==> src/rtl/ws2812_rx.sv <==
// WS2812 serial receiver: synchronises din_in, decodes pulse widths into bits,
// assembles 24-bit pixels and reports frame ends and protocol errors.
module ws2812_rx #(
    parameter int SYNC_STAGES = 2,
    parameter int PIX_MAX     = 64
) (
    input  logic        clk_in,
    input  logic        rst_n_in,
    input  logic        din_in,
    input  logic [7:0]  thr_in,
    input  logic [15:0] rst_cnt_in,
    output logic        pix_valid_out,
    output logic [23:0] pix_data_out,
    output logic [5:0]  pix_addr_out,
    output logic        frame_done_out,
    output logic        err_out
);

    typedef enum logic [1:0] {S_SYNC, S_IDLE, S_HIGH, S_LOW} state_t;

    localparam logic [5:0] LAST_IDX = 6'(PIX_MAX - 1);

    logic [SYNC_STAGES-1:0] sync_q;
    logic                   d_s;
    logic                   d_q;
    logic                   rise;
    logic                   fall;

    always_ff @(posedge clk_in or negedge rst_n_in) begin
        if (!rst_n_in) begin
            sync_q <= '0;
            d_q    <= 1'b0;
        end else begin
            sync_q <= {sync_q[SYNC_STAGES-2:0], din_in};
            d_q    <= d_s;
        end
    end

    assign d_s  = sync_q[SYNC_STAGES-1];
    assign rise = d_s & ~d_q;
    assign fall = ~d_s & d_q;

    state_t      state_q, state_d;
    logic [15:0] low_cnt_q, low_cnt_d;
    logic [7:0]  high_cnt_q, high_cnt_d;
    logic [4:0]  bit_cnt_q, bit_cnt_d;
    logic [23:0] shift_q, shift_d;
    logic [5:0]  pix_idx_q, pix_idx_d;
    logic        wrapped_q, wrapped_d;
    logic        got_bit_q, got_bit_d;
    logic        pix_valid_d;
    logic [23:0] pix_data_d;
    logic [5:0]  pix_addr_d;
    logic        frame_done_d;
    logic        err_d;

    logic [15:0] low_inc;
    logic [7:0]  high_inc;
    logic [23:0] shift_nxt;

    assign low_inc   = (low_cnt_q == 16'hFFFF) ? low_cnt_q : low_cnt_q + 16'd1;
    assign high_inc  = (high_cnt_q == 8'hFF) ? high_cnt_q : high_cnt_q + 8'd1;
    assign shift_nxt = {shift_q[22:0], (high_cnt_q > thr_in)};

    always_comb begin
        // NOTE: every signal gets its hold value first, so no path can leave one unassigned and infer a latch.
        state_d      = state_q;
        low_cnt_d    = low_cnt_q;
        high_cnt_d   = high_cnt_q;
        bit_cnt_d    = bit_cnt_q;
        shift_d      = shift_q;
        pix_idx_d    = pix_idx_q;
        wrapped_d    = wrapped_q;
        got_bit_d    = got_bit_q;
        pix_valid_d  = 1'b0;
        pix_data_d   = pix_data_out;
        pix_addr_d   = pix_addr_out;
        frame_done_d = 1'b0;
        err_d        = 1'b0;

        case (state_q)
            S_SYNC: begin
                if (d_s) begin
                    low_cnt_d = 16'd0;
                end else begin
                    low_cnt_d = low_inc;
                    if (low_inc >= rst_cnt_in) state_d = S_IDLE;
                end
            end

            S_IDLE: begin
                if (rise) begin
                    high_cnt_d = 8'd1;
                    state_d    = S_HIGH;
                end
            end

            S_HIGH: begin
                if (fall) begin
                    got_bit_d = 1'b1;
                    low_cnt_d = 16'd1;
                    state_d   = S_LOW;
                    if (bit_cnt_q == 5'd23) begin
                        // Last bit of a pixel: present it on the next cycle and move to the next index.
                        pix_valid_d = 1'b1;
                        pix_data_d  = shift_nxt;
                        pix_addr_d  = pix_idx_q;
                        err_d       = wrapped_q;
                        wrapped_d   = (pix_idx_q == LAST_IDX);
                        pix_idx_d   = (pix_idx_q == LAST_IDX) ? 6'd0 : pix_idx_q + 6'd1;
                        bit_cnt_d   = 5'd0;
                        shift_d     = 24'h000000;
                    end else begin
                        shift_d   = shift_nxt;
                        bit_cnt_d = bit_cnt_q + 5'd1;
                    end
                end else if (high_inc == 8'hFF) begin
                    high_cnt_d = high_inc;
                    err_d      = 1'b1;
                    state_d    = S_SYNC;
                    low_cnt_d  = 16'd0;
                    bit_cnt_d  = 5'd0;
                    shift_d    = 24'h000000;
                    pix_idx_d  = 6'd0;
                    wrapped_d  = 1'b0;
                    got_bit_d  = 1'b0;
                end else begin
                    high_cnt_d = high_inc;
                end
            end

            S_LOW: begin
                if (rise) begin
                    high_cnt_d = 8'd1;
                    state_d    = S_HIGH;
                end else begin
                    low_cnt_d = low_inc;
                    if (low_inc >= rst_cnt_in) begin
                        // Reset code: close the frame, flagging any partial pixel.
                        state_d      = S_IDLE;
                        frame_done_d = got_bit_q;
                        err_d        = (bit_cnt_q != 5'd0);
                        bit_cnt_d    = 5'd0;
                        shift_d      = 24'h000000;
                        pix_idx_d    = 6'd0;
                        wrapped_d    = 1'b0;
                        got_bit_d    = 1'b0;
                    end
                end
            end

            default: state_d = S_SYNC;
        endcase
    end

    // NOTE: state registers use non-blocking assignments so every flop samples the pre-edge values.
    always_ff @(posedge clk_in or negedge rst_n_in) begin
        if (!rst_n_in) begin
            state_q        <= S_SYNC;
            low_cnt_q      <= 16'd0;
            high_cnt_q     <= 8'd0;
            bit_cnt_q      <= 5'd0;
            shift_q        <= 24'h000000;
            pix_idx_q      <= 6'd0;
            wrapped_q      <= 1'b0;
            got_bit_q      <= 1'b0;
            pix_valid_out  <= 1'b0;
            pix_data_out   <= 24'h000000;
            pix_addr_out   <= 6'd0;
            frame_done_out <= 1'b0;
            err_out        <= 1'b0;
        end else begin
            state_q        <= state_d;
            low_cnt_q      <= low_cnt_d;
            high_cnt_q     <= high_cnt_d;
            bit_cnt_q      <= bit_cnt_d;
            shift_q        <= shift_d;
            pix_idx_q      <= pix_idx_d;
            wrapped_q      <= wrapped_d;
            got_bit_q      <= got_bit_d;
            pix_valid_out  <= pix_valid_d;
            pix_data_out   <= pix_data_d;
            pix_addr_out   <= pix_addr_d;
            frame_done_out <= frame_done_d;
            err_out        <= err_d;
        end
    end

endmodule
==> config.mk <==
export PLATFORM = ihp-sg13g2
export DESIGN_NAME = ws2812_rx
export DESIGN_NICKNAME = d
export VERILOG_FILES = /design/src/rtl/ws2812_rx.sv
export SDC_FILE = /design/constraint.sdc
export NUM_CORES = 1
export LEC_CHECK = 0
export BUFFER_PORTS_ARGS = -buffer_cell sg13g2_buf_1
export CORE_UTILIZATION = 40
export DETAILED_ROUTE_END_ITERATION = 8
export SLEW_MARGIN = 10
export SYNTH_ARGS = -nofsm -noshare
export SYNTH_HDL_FRONTEND = slang
export SYNTH_SLANG_ARGS = --single-unit
==> constraint.sdc <==
create_clock -name clk_in -period 2.1 [get_ports clk_in]
set_clock_uncertainty 0.2 [all_clocks]
set_input_delay 0.105 -clock clk_in [delete_from_list [all_inputs] [get_ports clk_in]]
set_output_delay 0.105 -clock clk_in [all_outputs]
set_load 0.02 [all_outputs]
After elaboration in Yosys (flattened, before gate mapping):

Index checks and enable logic that the tools add are counted.
Widths: inputs -> output; s select.

* order comparisons: 2
* $add $sub $neg: 4
* muxes and demuxes: 56
* reduce and logical (&&, ||, !) cells: 12
* bitwise gates (word level): 4
* eq/ne operators: 16

Operators by type and width (count)
* $mux 23: 5
* $mux 16: 5
* $pmux 16 s3: 1
* $pmux 23 s2: 1
* $mux 6: 6
* $mux 5: 5
* $mux 8: 3
* $mux 1: 17
* $add 16x1->16 const B: 1
* $eq 16x16->1 const B: 1
* $eq 8x8->1 const B: 2
* $ge 16x16->1: 1
* $pmux 8 s2: 1
* $mux 2: 6
* $pmux 6 s2: 1
* $reduce_and 3->1: 4
* $ne 2x2->1 const B: 5
* $pmux 5 s2: 1
* $add 8x1->8 const B: 1
* $gt 8x8->1: 1
* $pmux 2 s4: 1
* $add 6x1->6 const B: 1
* $eq 6x6->1 const B: 1
* $ne 3x3->1 const B: 2
* 15 further kinds: 21

* register bits after elaboration: 98
* word-level logic and storage cells: 109
* output and inout bits: 33
* input port bits: 27

Logic depth before layout (Yosys ltp):

Gate-level depths: netlist of the first run.

* depth in word-level cells: 6
* mapped depth: 14
* depth with buffers taken out: 8

Worst setup path after synthesis of the first run:

OpenSTA, ideal clock, no wires.

* kind: flip-flop to flip-flop
* start point: register low_cnt_q[3]
* end point: register bit_cnt_q[0]
* period minus slack after synthesis: 2040 ps
* cell stages (with the launch flop): 13
* arrival: 1713 ps
* path buffers: 4
* required time: 1773 ps
* library setup time: 127 ps
* setup slack: 60 ps
* cells stage by stage: dfrbpq_1 buf_16 and4_1 buf_8 nand4_1 mux2_1 nor3_1 or4_1 o21ai_1 a21oi_2 buf_8 buf_16 o21ai_1

* longest elaborated chain between the ends: 5
* elaborated cells between the ends (all ways): 6
* those cells by class: add/sub (1); order compare (1); eq/ne (2); mux (1); reduce/logical (1)

Ends and longest elaborated chain
* from (decl): line 44 `logic [15:0] low_cnt_q, low_cnt_d;`
* from (signal assigned): line 174 `low_cnt_q <= low_cnt_d;`
* $add 16x1->16 or $eq 16x16->1 (tied branches): line 61 `assign low_inc = (low_cnt_q == 16'hFFFF) ? low_cnt_q : low_cnt_q + 16'd1;`
* $mux 16 *: line 61
* $ge 16x16->1 *: line 138 `if (low_inc >= rst_cnt_in) begin`
* $ne 2x2->1 (no source line) *
* $reduce_and 4->1 (no source line) *
* to (signal assigned): line 176 `bit_cnt_q <= bit_cnt_d;`
* to (decl): line 46 `logic [4:0] bit_cnt_q, bit_cnt_d;`

Every way passes the cells marked *; elsewhere a longest branch is shown, timed or not.
A chain may end at the register's enable or synchronous reset.

Worst setup path after layout of the first run:

* start point: register low_cnt_q[1]
* end point: register frame_done_out

* longest elaborated chain between the ends: 6
* elaborated cells between the ends (all ways): 7
* those cells by class: add/sub (1); order compare (1); eq/ne (1); mux (4)

Ends and longest elaborated chain
* $add 16x1->16 or $eq 16x16->1 (tied branches): line 61
* $mux 16 *: line 61
* $ge 16x16->1 *: line 138
* $mux 1 *: line 138
* $mux 1 *: line 133 `if (rise) begin`
* $mux 1 *: line 81 `case (state_q)`
* net frame_done_d: line 54 `logic frame_done_d;`
* to (signal assigned): line 184 `frame_done_out <= frame_done_d;`
* to (decl): line 15 `output logic frame_done_out,`

Mark *: on every way through the listed nets, which the timed path passes. The rest lies on a longest branch.

==> results of run 1 <==
[cells by family (layout without fill, tap and decap cells)]
family / count (synthesis) / in the layout
DFF: 98 / 98
xor gates and xnor gates: 3 / 3
muxes: 32 / 32
buffers and inverters: 95 / 223
and+or+nand+nor: 249 / 249
AOI/OAI and AO/OA: 163 / 163
[what timing repair did]
| item | in CTS | in global routing |
|---|---|---|
| endpoints found under the setup margin | 9 | 39 |
| setup buffers | 3 | 9 |
| pin swaps | 2 | 24 |
| hold buffers | 4 | 0 |
| gates cloned | 0 | 0 |
| resized for setup | 0 | 13 |
| endpoints found under the hold margin | 5 | 0 |
[worst max-delay path, cell delays in order, from the launching register on]
cell and delay, ns:
dfrbpq_1 0.19, and4_2 0.27, buf_8 0.10, and3_1 0.14
a22oi_1 0.09, and3_1 0.11, a221oi_1 0.13, buf_2 0.12
o21ai_1 0.12, a21oi_2 0.11, buf_2 0.12, buf_2 0.10
and2_1 0.09
[layout by cell type, fill, tap and decap left out, drive strengths merged, types with 14 or more instances in the layout]
cell,synthesis,final
inv,37,51
a22oi,20,20
mux2,32,32
buf,53,168
nand2b,22,22
nand4,14,14
nand2,80,80
dfrbpq,98,98
nor3,20,20
o21ai,84,84
nor2b,19,19
nor2,32,32
a21oi,38,38
[metal layers]
| layer | up-vias | track usage | wire length (microns) |
|---|---|---|---|
| Metal1 | 2538 | - | - |
| Metal2 | 2208 | 0.167 | 10100 |
| Metal3 | 125 | 0.108 | 8520 |
| Metal4 | 2 | 0.000798 | 579 |
| Metal5 | - | 0 | 60 |
[area by class of cell]
| cell class | count | area [sq um] | area share |
|---|---|---|---|
| multi-input cells | 447 | 4490 | 0.387 |
| inverters | 37 | 201 | 0.0174 |
| repair buffers | 155 | 1280 | 0.110 |
| clock inverters | 14 | 76.2 | 0.00657 |
| clock buffers | 17 | 749 | 0.0646 |
| flip-flops and latches | 98 | 4800 | 0.414 |
[flip-flops by register name, summed over array words and instances, names as in the netlist, 2 cells and up]
register / flops
pix_addr_out: 6
high_cnt_q: 8
pix_idx_q: 6
sync_q: 2
pix_data_out: 24
low_cnt_q: 16
bit_cnt_q: 5
state_q: 2
shift_q: 23
[where the power goes]
| group | internal (uW) | switching (uW) | total, uW |
|---|---|---|---|
| clock | 1160 | 578 | 1740 |
| sequential | 2870 | 159 | 3030 |
| combinational | 230 | 305 | 535 |
[per-stage QoR]
step | cell area, sq um | power [uW]
after floorplan | 10500 | 3470
after global placement | 10600 | 3530
after detailed placement | 10600 | 3570
after CTS | 11500 | 5320
after global routing | 11600 | 5480
final | 11600 | 5310
[worst paths after layout]
path                                         end  slack, ns
worst max-delay path              frame_done_out       0.10
worst min-delay path             pix_data_out[0]       0.02
worst max register to register    frame_done_out       0.10
worst min register to register       shift_q[12]       0.09
max in group asynchronous       pix_data_out[18]       0.82
min in group asynchronous              sync_q[1]       0.26
==> impl_metrics.ini, run 1 <==
[status]
run_status = complete, but fails checks
violations = max-fanout violations

[timing]
hold_violations = 0
max_freq_mhz = 501
finalSetupTns_ns = 0
hold_slack_ns = 0.0198
period_needed_ns = 2.00
min_period_over_period = 0.950
finalSetupViolations = 0
rsz0062_at_grt = yes
slew_viol_final = 0
fanout_violations = 1
slew_headroom = 0.891
tightest_slew_ns = 0.272
setup_slack_ns = 0.104

[clock_tree]
path_clk_slew_ns = 0.03
clockRootBuffer = buf_8
cts_made_buffers = 17
htree_levels = 4
clk_latency_ns = 0.30
clock-sinks = 98
cts_buffer_depth = 2
cts_tree = done

[yosys]
ys_ff_latch = 98
synth_cell_types = 36
synth.area.mux_share = 0.0553
yosysMostFrequentCell = dfrbpq_1
synth_comb_area_leader = simple AND/OR/NAND/NOR gates
synthXorXnorAreaFrac = 0.00414
ys_warn_count = 1
netlist_top_cells_area = dfrbpq_1 (46%), o21ai_1 (7.3%), mux2_1 (5.5%)
synthCells = 640
synthesis.nets = 667
synth.avg_cell_area_sq_um = 16.4
synth_compound_area_frac = 0.154
synth_common_cells = dfrbpq_1 (98), o21ai_1 (84), nand2_1 (79)
seq_area_frac_synth = 0.457
yosys.area.top_type = dfrbpq_1
synthSimpleGateAreaFrac = 0.214
ys.flop_type = dfrbpq_1
syn_area_sq_um = 10500
synth_top_area_share = 0.457

[die]
core_sq_um = 25700
die_area_sq_um = 38800
die_h_microns = 197
nWellTaps = 0
row_count = 42
io_pins = 60
die_w_microns = 197
initial_core_util = 0.409

[worst_setup_path]
end_kind = register
crit_path_max_fanout = 7
worst-r2r-cell-count = 12
crit_type = reg2reg
r2r-start = low_cnt_q[1]
start_kind = register
cp.required_ns = 2.06
crit_arrival_ns = 1.96
crit_start = low_cnt_q[1]

[worst_hold_path]
holdPathStages = 4
min-delay-start = thr_in[6]
hold_class = in2reg

[global_route]
grt_pass1_wl_microns = 31300
grt_pass1_vias = 5006
grt_max_degree = 17
grt_usage = 0.0674
antenna_found_initial = 0
gr-total-overflow = 0

[job]
drv_cap = 0

[routing]
wl_per_cell_microns = 25.1
dr.pass1.iters = 4
vias_per_cell = 6.35
drtAntennaViolNets = 0
drc = 0
vias = 4873
first_iter_violations = 312
drt-total-wl_microns = 19300

[final_layout]
diodes = 0
nNetsFinal = 783
area_growth_pct = 10.4
fillers = 1530
drive_gt1_frac = 0.0690
post-route-util = 0.452
layoutNonFillerInstCount = 768

[placed_design]
post-place-ws_ns = -0.0000223
gp_congestion = 0.505
dp_hpwl_microns = 14700
post-place-cells = 722
port_buffers = 59

[pwr]
vdd_drop_max_mv = 5.07
p_leak_uw = 0.944
power_density_nw_per_um2 = 457
Power figures use the tool's default switching activity.
==> inputs of run 2 (changes only) <==
--- a/config.mk
+++ b/config.mk
@@ -8,6 +8,7 @@
 export BUFFER_PORTS_ARGS = -buffer_cell sg13g2_buf_1
 export CORE_UTILIZATION = 40
 export DETAILED_ROUTE_END_ITERATION = 8
+export PLACE_DENSITY_LB_ADDON = 0.05
 export SLEW_MARGIN = 10
 export SYNTH_ARGS = -nofsm -noshare
 export SYNTH_HDL_FRONTEND = slang
==> constraint.sdc (replaced) <==
create_clock -name clk_in -period 1.9 [get_ports clk_in]
set_clock_uncertainty 0.2 [all_clocks]
set_input_delay 0.095 -clock clk_in [delete_from_list [all_inputs] [get_ports clk_in]]
set_output_delay 0.095 -clock clk_in [all_outputs]
set_load 0.02 [all_outputs]
==> run 2 against run 1 <==
The flow finishes with violations (max-fanout violations, negative setup slack). Global-route usage is 0.22 points higher. Final cell count is 5.6% higher. Sequential cell count stayed put. Non-clock buffer count is 42 higher. Critical path type unchanged. Critical endpoint is now got_bit_q. Largest cell class unchanged. Highest routed layer is now Metal4.
==> impl_metrics.ini, run 2 (synthesis results as in run 1) <==
[global_route]
antenna_found_initial = 0
grt_max_degree = 17
grt_usage = 0.0696
grt_pass1_wl_microns = 31900
gr-total-overflow = 0
grt_pass1_vias = 5186

[final_layout]
layout_commonest_cell = buf_1
top_regs = pix_data_out: 24 flops, shift_q: 23 flops, low_cnt_q: 16 flops
drive_gt1_frac = 0.0949
nNetsFinal = 825
diodes = 0
area_growth_pct = 15.5
design_area_sq_um = 12100
fillers = 1567
layout_common_cells = buf_1 (157), dfrbpq_1 (90), o21ai_1 (84), nand2_1 (78), inv_1 (50)
largest_reg_flops = 24
largest_register = pix_data_out

[die]
die_w_microns = 197
nWellTaps = 0
die_area_sq_um = 38800
row_count = 42
initial_core_util = 0.409
die_h_microns = 197
core_sq_um = 25700
io_pins = 60

[pwr]
p_leak_uw = 0.908
p_switching_uw = 1140
internal_power_uw = 4730
vdd_drop_max_mv = 5.21
comb_power_share = 0.102
power_density_nw_per_um2 = 484
power.total_uw = 5880
switching_share = 0.195
power_frac_seq = 0.571
p_clk_frac = 0.327

[worst_setup_path]
end_kind = register
slowest_delay_ns = 0.20
crit_path_max_fanout = 8
crit_type = reg2reg
crit_top_cell = o21ai_1
cp_slowest_cell = dfrbpq_2
r2r_setup_slack_ns = -0.12
crit_chain = buf_8 > and3_2 > nand4_1 > buf_4 > o21ai_1 > a21oi_2 > nor4_2 > o21ai_1 > a21oi_2 > buf_8 > buf_4 > o21ai_1
crit_arrival_ns = 2.00
cp.required_ns = 1.87
start_kind = register

[job]
drv_cap = 0

[routing]
drc = 0
dr.pass1.iters = 4
drt-total-wl_microns = 19800
drtAntennaViolNets = 0
vias = 4961
wl_per_cell_microns = 24.4
vias_per_cell = 6.12
first_iter_violations = 240

[timing]
setup_slack_ns = -0.123
slew_viol_final = 0
max_freq_mhz = 494
finalSetupViolations = 39
min_period_over_period = 1.06
rsz0062_at_grt = yes
finalSetupTns_ns = -3.48
tightest_slew_ns = 0.402
period_needed_ns = 2.02
hold_violations = 0
hold_slack_ns = 0.0313
fanout_violations = 1
slew_headroom = 0.840

[clock_tree]
cts_made_buffers = 17
cts_buffer_depth = 2
clock-sinks = 98
cts_tree = done
clk_latency_ns = 0.30
clockRootBuffer = buf_8
path_clk_slew_ns = 0.03
htree_levels = 4

[placed_design]
port_buffers = 59
post-place-ws_ns = -0.165
gp_congestion = 0.497
dpl_cell_area_sq_um = 11000
dp_hpwl_microns = 15400

[status]
run_status = complete, but fails checks
violations = max-fanout violations, negative setup slack

[worst_hold_path]
hold_class = in2reg
-- run 2: routing by layer --
metal / global-route usage / vias to the layer above / routed length [microns]
Metal1: - / 2637 / -
Metal2: 0.162 / 2278 / 10100
Metal3: 0.120 / 46 / 9480
Metal4: 0 / 0 / 231
Metal5: 0 / - / 0
-- run 2: cell type report --
cell class              instances  area (sq um)  area share
inverters                      37           203      0.0167
clock buffers                  18           757      0.0623
repair buffers                197          1760       0.145
clock inverters                14          76.2     0.00628
flip-flops and latches         98          4820       0.397
multi-input cells             447          4520       0.373
-- run 2: path summary, 6_finish.rpt --
kind                         startpoint  depth (start not counted)             end
max                        low_cnt_q[6]                         12       got_bit_q
min                           thr_in[6]                          5      shift_q[0]
max reg2reg                low_cnt_q[6]                         12       got_bit_q
min reg2reg                   got_bit_q                          1  frame_done_out
max in group asynchronous      rst_n_in                          4     shift_q[20]
min in group asynchronous      rst_n_in                          2      shift_q[3]
-- run 2: repair_timing --
item,CTS,global route
setup endpoints to repair,40,40
hold buffers,5,0
setup buffers,3,8
pin swaps,16,10
resized for setup,18,12
hold endpoints to repair,5,0
-- run 2: critical path, delay by kind of cell, from the launching register on --
kind	cells	cell delay (ns)
flops	1	0.20
simple gates	3	0.52
buf+inv	4	0.42
compound gates	5	0.55
-- run 2: power groups by stage --
stage	Combinational [uW]	Clock, uW	Sequential [uW]
floorplan	508	0	3340
global placement	572	0	3380
detailed placement	587	0	3380
CTS	602	1970	3360
global route	681	2040	3390
finish	600	1920	3350
-- run 2: metrics by stage --
step | instances | util
after floorplan | 640 | -
after global placement | 763 | 0.428
after detailed placement | 763 | 0.428
after CTS | 803 | 0.469
after global routing | 811 | 0.473
final | 811 | 0.473
==> inputs of run 3 (changes only) <==
==> constraint.sdc (replaced) <==
create_clock -name clk_in -period 1.8 [get_ports clk_in]
set_clock_uncertainty 0.2 [all_clocks]
set_input_delay 0.09 -clock clk_in [delete_from_list [all_inputs] [get_ports clk_in]]
set_output_delay 0.09 -clock clk_in [all_outputs]
set_load 0.02 [all_outputs]
==> run 3 against run 2 <==
The run still ends with max-fanout violations, negative setup slack unresolved. Register-to-register slack got worse by 0.07 ns. Count of clock-buffer cells in the layout fell by 1. Utilization rose by 0.76 points. Sequential power rose by 6%. Non-clock buffer count rose by 21. Worst setup slack got worse by 0.069 ns. Critical path type unchanged.
==> impl_metrics.ini, run 3 (synthesis results as in run 1) <==
[routing]
drt-total-wl_microns = 19800
drtAntennaViolNets = 0
vias_per_cell = 5.97
wl_metal3_microns = 9220
first_iter_violations = 262
wl_per_cell_microns = 23.9
dr.pass1.iters = 4
routed-wl-metal4_microns = 204
wl_metal2_microns = 10400
maxUsedRoutingLayer = Metal4
vias = 4963
drc = 0

[final_layout]
drive_gt1_frac = 0.0939
seqCellArea_sq_um = 4810
post-route-util = 0.480
multi_input_area_sq_um = 4530
layout_common_cells = buf_1 (175), dfrbpq_1 (93), o21ai_1 (84), nand2_1 (78), inv_1 (51)
fillers = 1563
diodes = 0
layout_commonest_cell = buf_1
nNetsFinal = 846
largest_register = pix_data_out
top_regs = pix_data_out: 24 flops, shift_q: 23 flops, low_cnt_q: 16 flops
largest_reg_flops = 24
layoutNonFillerInstCount = 831
area_growth_pct = 17.3

[die]
die_h_microns = 197
io_pins = 60
row_count = 42
core_sq_um = 25700
initial_core_util = 0.409
die_w_microns = 197
die_area_sq_um = 38800
nWellTaps = 0

[clock_tree]
clock-sinks = 98
clockRootBuffer = buf_8
cts_buffer_depth = 2
clk_latency_ns = 0.30
cts_made_buffers = 17
cts_tree = done
path_clk_slew_ns = 0.03
htree_levels = 4

[timing]
min_period_over_period = 1.11
fanout_violations = 1
setup_slack_ns = -0.192
finalSetupViolations = 40
hold_violations = 0
rsz0062_at_grt = yes
slew_viol_final = 0
slew_headroom = 0.897
finalSetupTns_ns = -6.29
tightest_slew_ns = 0.257
max_freq_mhz = 502
period_needed_ns = 1.99

[placed_design]
dp_hpwl_microns = 15400
post-place-cells = 785
port_buffers = 59
gp_congestion = 0.498
post-place-ws_ns = -0.311

[global_route]
grt_usage = 0.0693
grt_pass1_wl_microns = 32100
grt_max_degree = 17
antenna_found_initial = 0
gr-total-overflow = 0
grt_pass1_vias = 5204

[worst_setup_path]
cp.required_ns = 1.76
crit_path_max_fanout = 7
start_kind = register
crit_type = reg2reg
crit_arrival_ns = 1.96
end_kind = register

[pwr]
p_leak_uw = 0.897
power_density_nw_per_um2 = 504
vdd_drop_max_mv = 9.21
power.total_uw = 6220

[status]
violations = max-fanout violations, negative setup slack
run_status = complete, but fails checks

[job]
drv_cap = 0

[worst_hold_path]
hold_class = in2reg
## run 3: cell types whose count changed in the layout (fill, tap and decap cells not counted), moves of 2 or more
cell	previous run	this run
dfrbpq_1	90	93
dfrbpq_2	8	5
buf_2	16	18
buf_1	157	175
and4_1	6	4
and4_2	2	4
buf_4	10	5
buf_8	10	15
## run 3: layout make-up
| cell class | count | share of cell area |
|---|---|---|
| inverters | 37 | 0.0163 |
| multi-input cells | 447 | 0.367 |
| clock inverters | 14 | 0.00618 |
| clock buffers | 17 | 0.0608 |
| repair buffers | 218 | 0.159 |
| flip-flops and latches | 98 | 0.390 |
## run 3: what timing repair did
item                                   4_1_cts  5_1_grt
hold buffers                                 5        0
pin swaps                                   14       14
gates resized for setup                     11       19
setup buffers                                6        6
endpoints found under the hold margin        7        0
setup endpoints to repair                   40       41
## run 3: stage by stage
stage	area [sq um]	hold WS [ns]
6_report	12300	0.0502
5_1_grt	12300	0.0398
4_1_cts	12100	0.0265
3_5_place_dp	11100	-0.0169
3_3_place_gp	11100	-0.0172
2_1_floorplan	10500	-0.0778
## run 3: per-layer routing
metal	vias to the layer above	GRT usage
Metal1	2674	-
Metal3	64	0.117
Metal4	0	0.000228
Metal5	-	0
Metal2	2225	0.165
## run 3: path summary, 6_finish.rpt
path / start / end / cells past startpoint / slack, ns
hold reg to reg: got_bit_q / frame_done_out / 1 / 0.08
hold / removal: thr_in[6] / shift_q[0] / 5 / 0.05
max in group asynchronous: rst_n_in / state_q[1] / 4 / 0.59
setup reg to reg: low_cnt_q[3] / got_bit_q / 12 / -0.19
setup / recovery: low_cnt_q[3] / got_bit_q / 12 / -0.19
min in group asynchronous: rst_n_in / pix_data_out[9] / 2 / 0.27
## run 3: power breakdown
part	internal [uW]	switching, uW
sequential	3360	183
clock	1350	668
combinational	296	361
total	5000	1210
## run 3: critical path, cell delays in order, from the launching register on
cell and delay [ns]:
dfrbpq_2 0.19, buf_2 0.09, nand4_1 0.17, buf_1 0.11
or4_1 0.20, o21ai_1 0.06, and4_2 0.22, nor2_2 0.04
a22oi_1 0.15, a21oi_2 0.15, buf_8 0.12, buf_8 0.08
o21ai_1 0.09
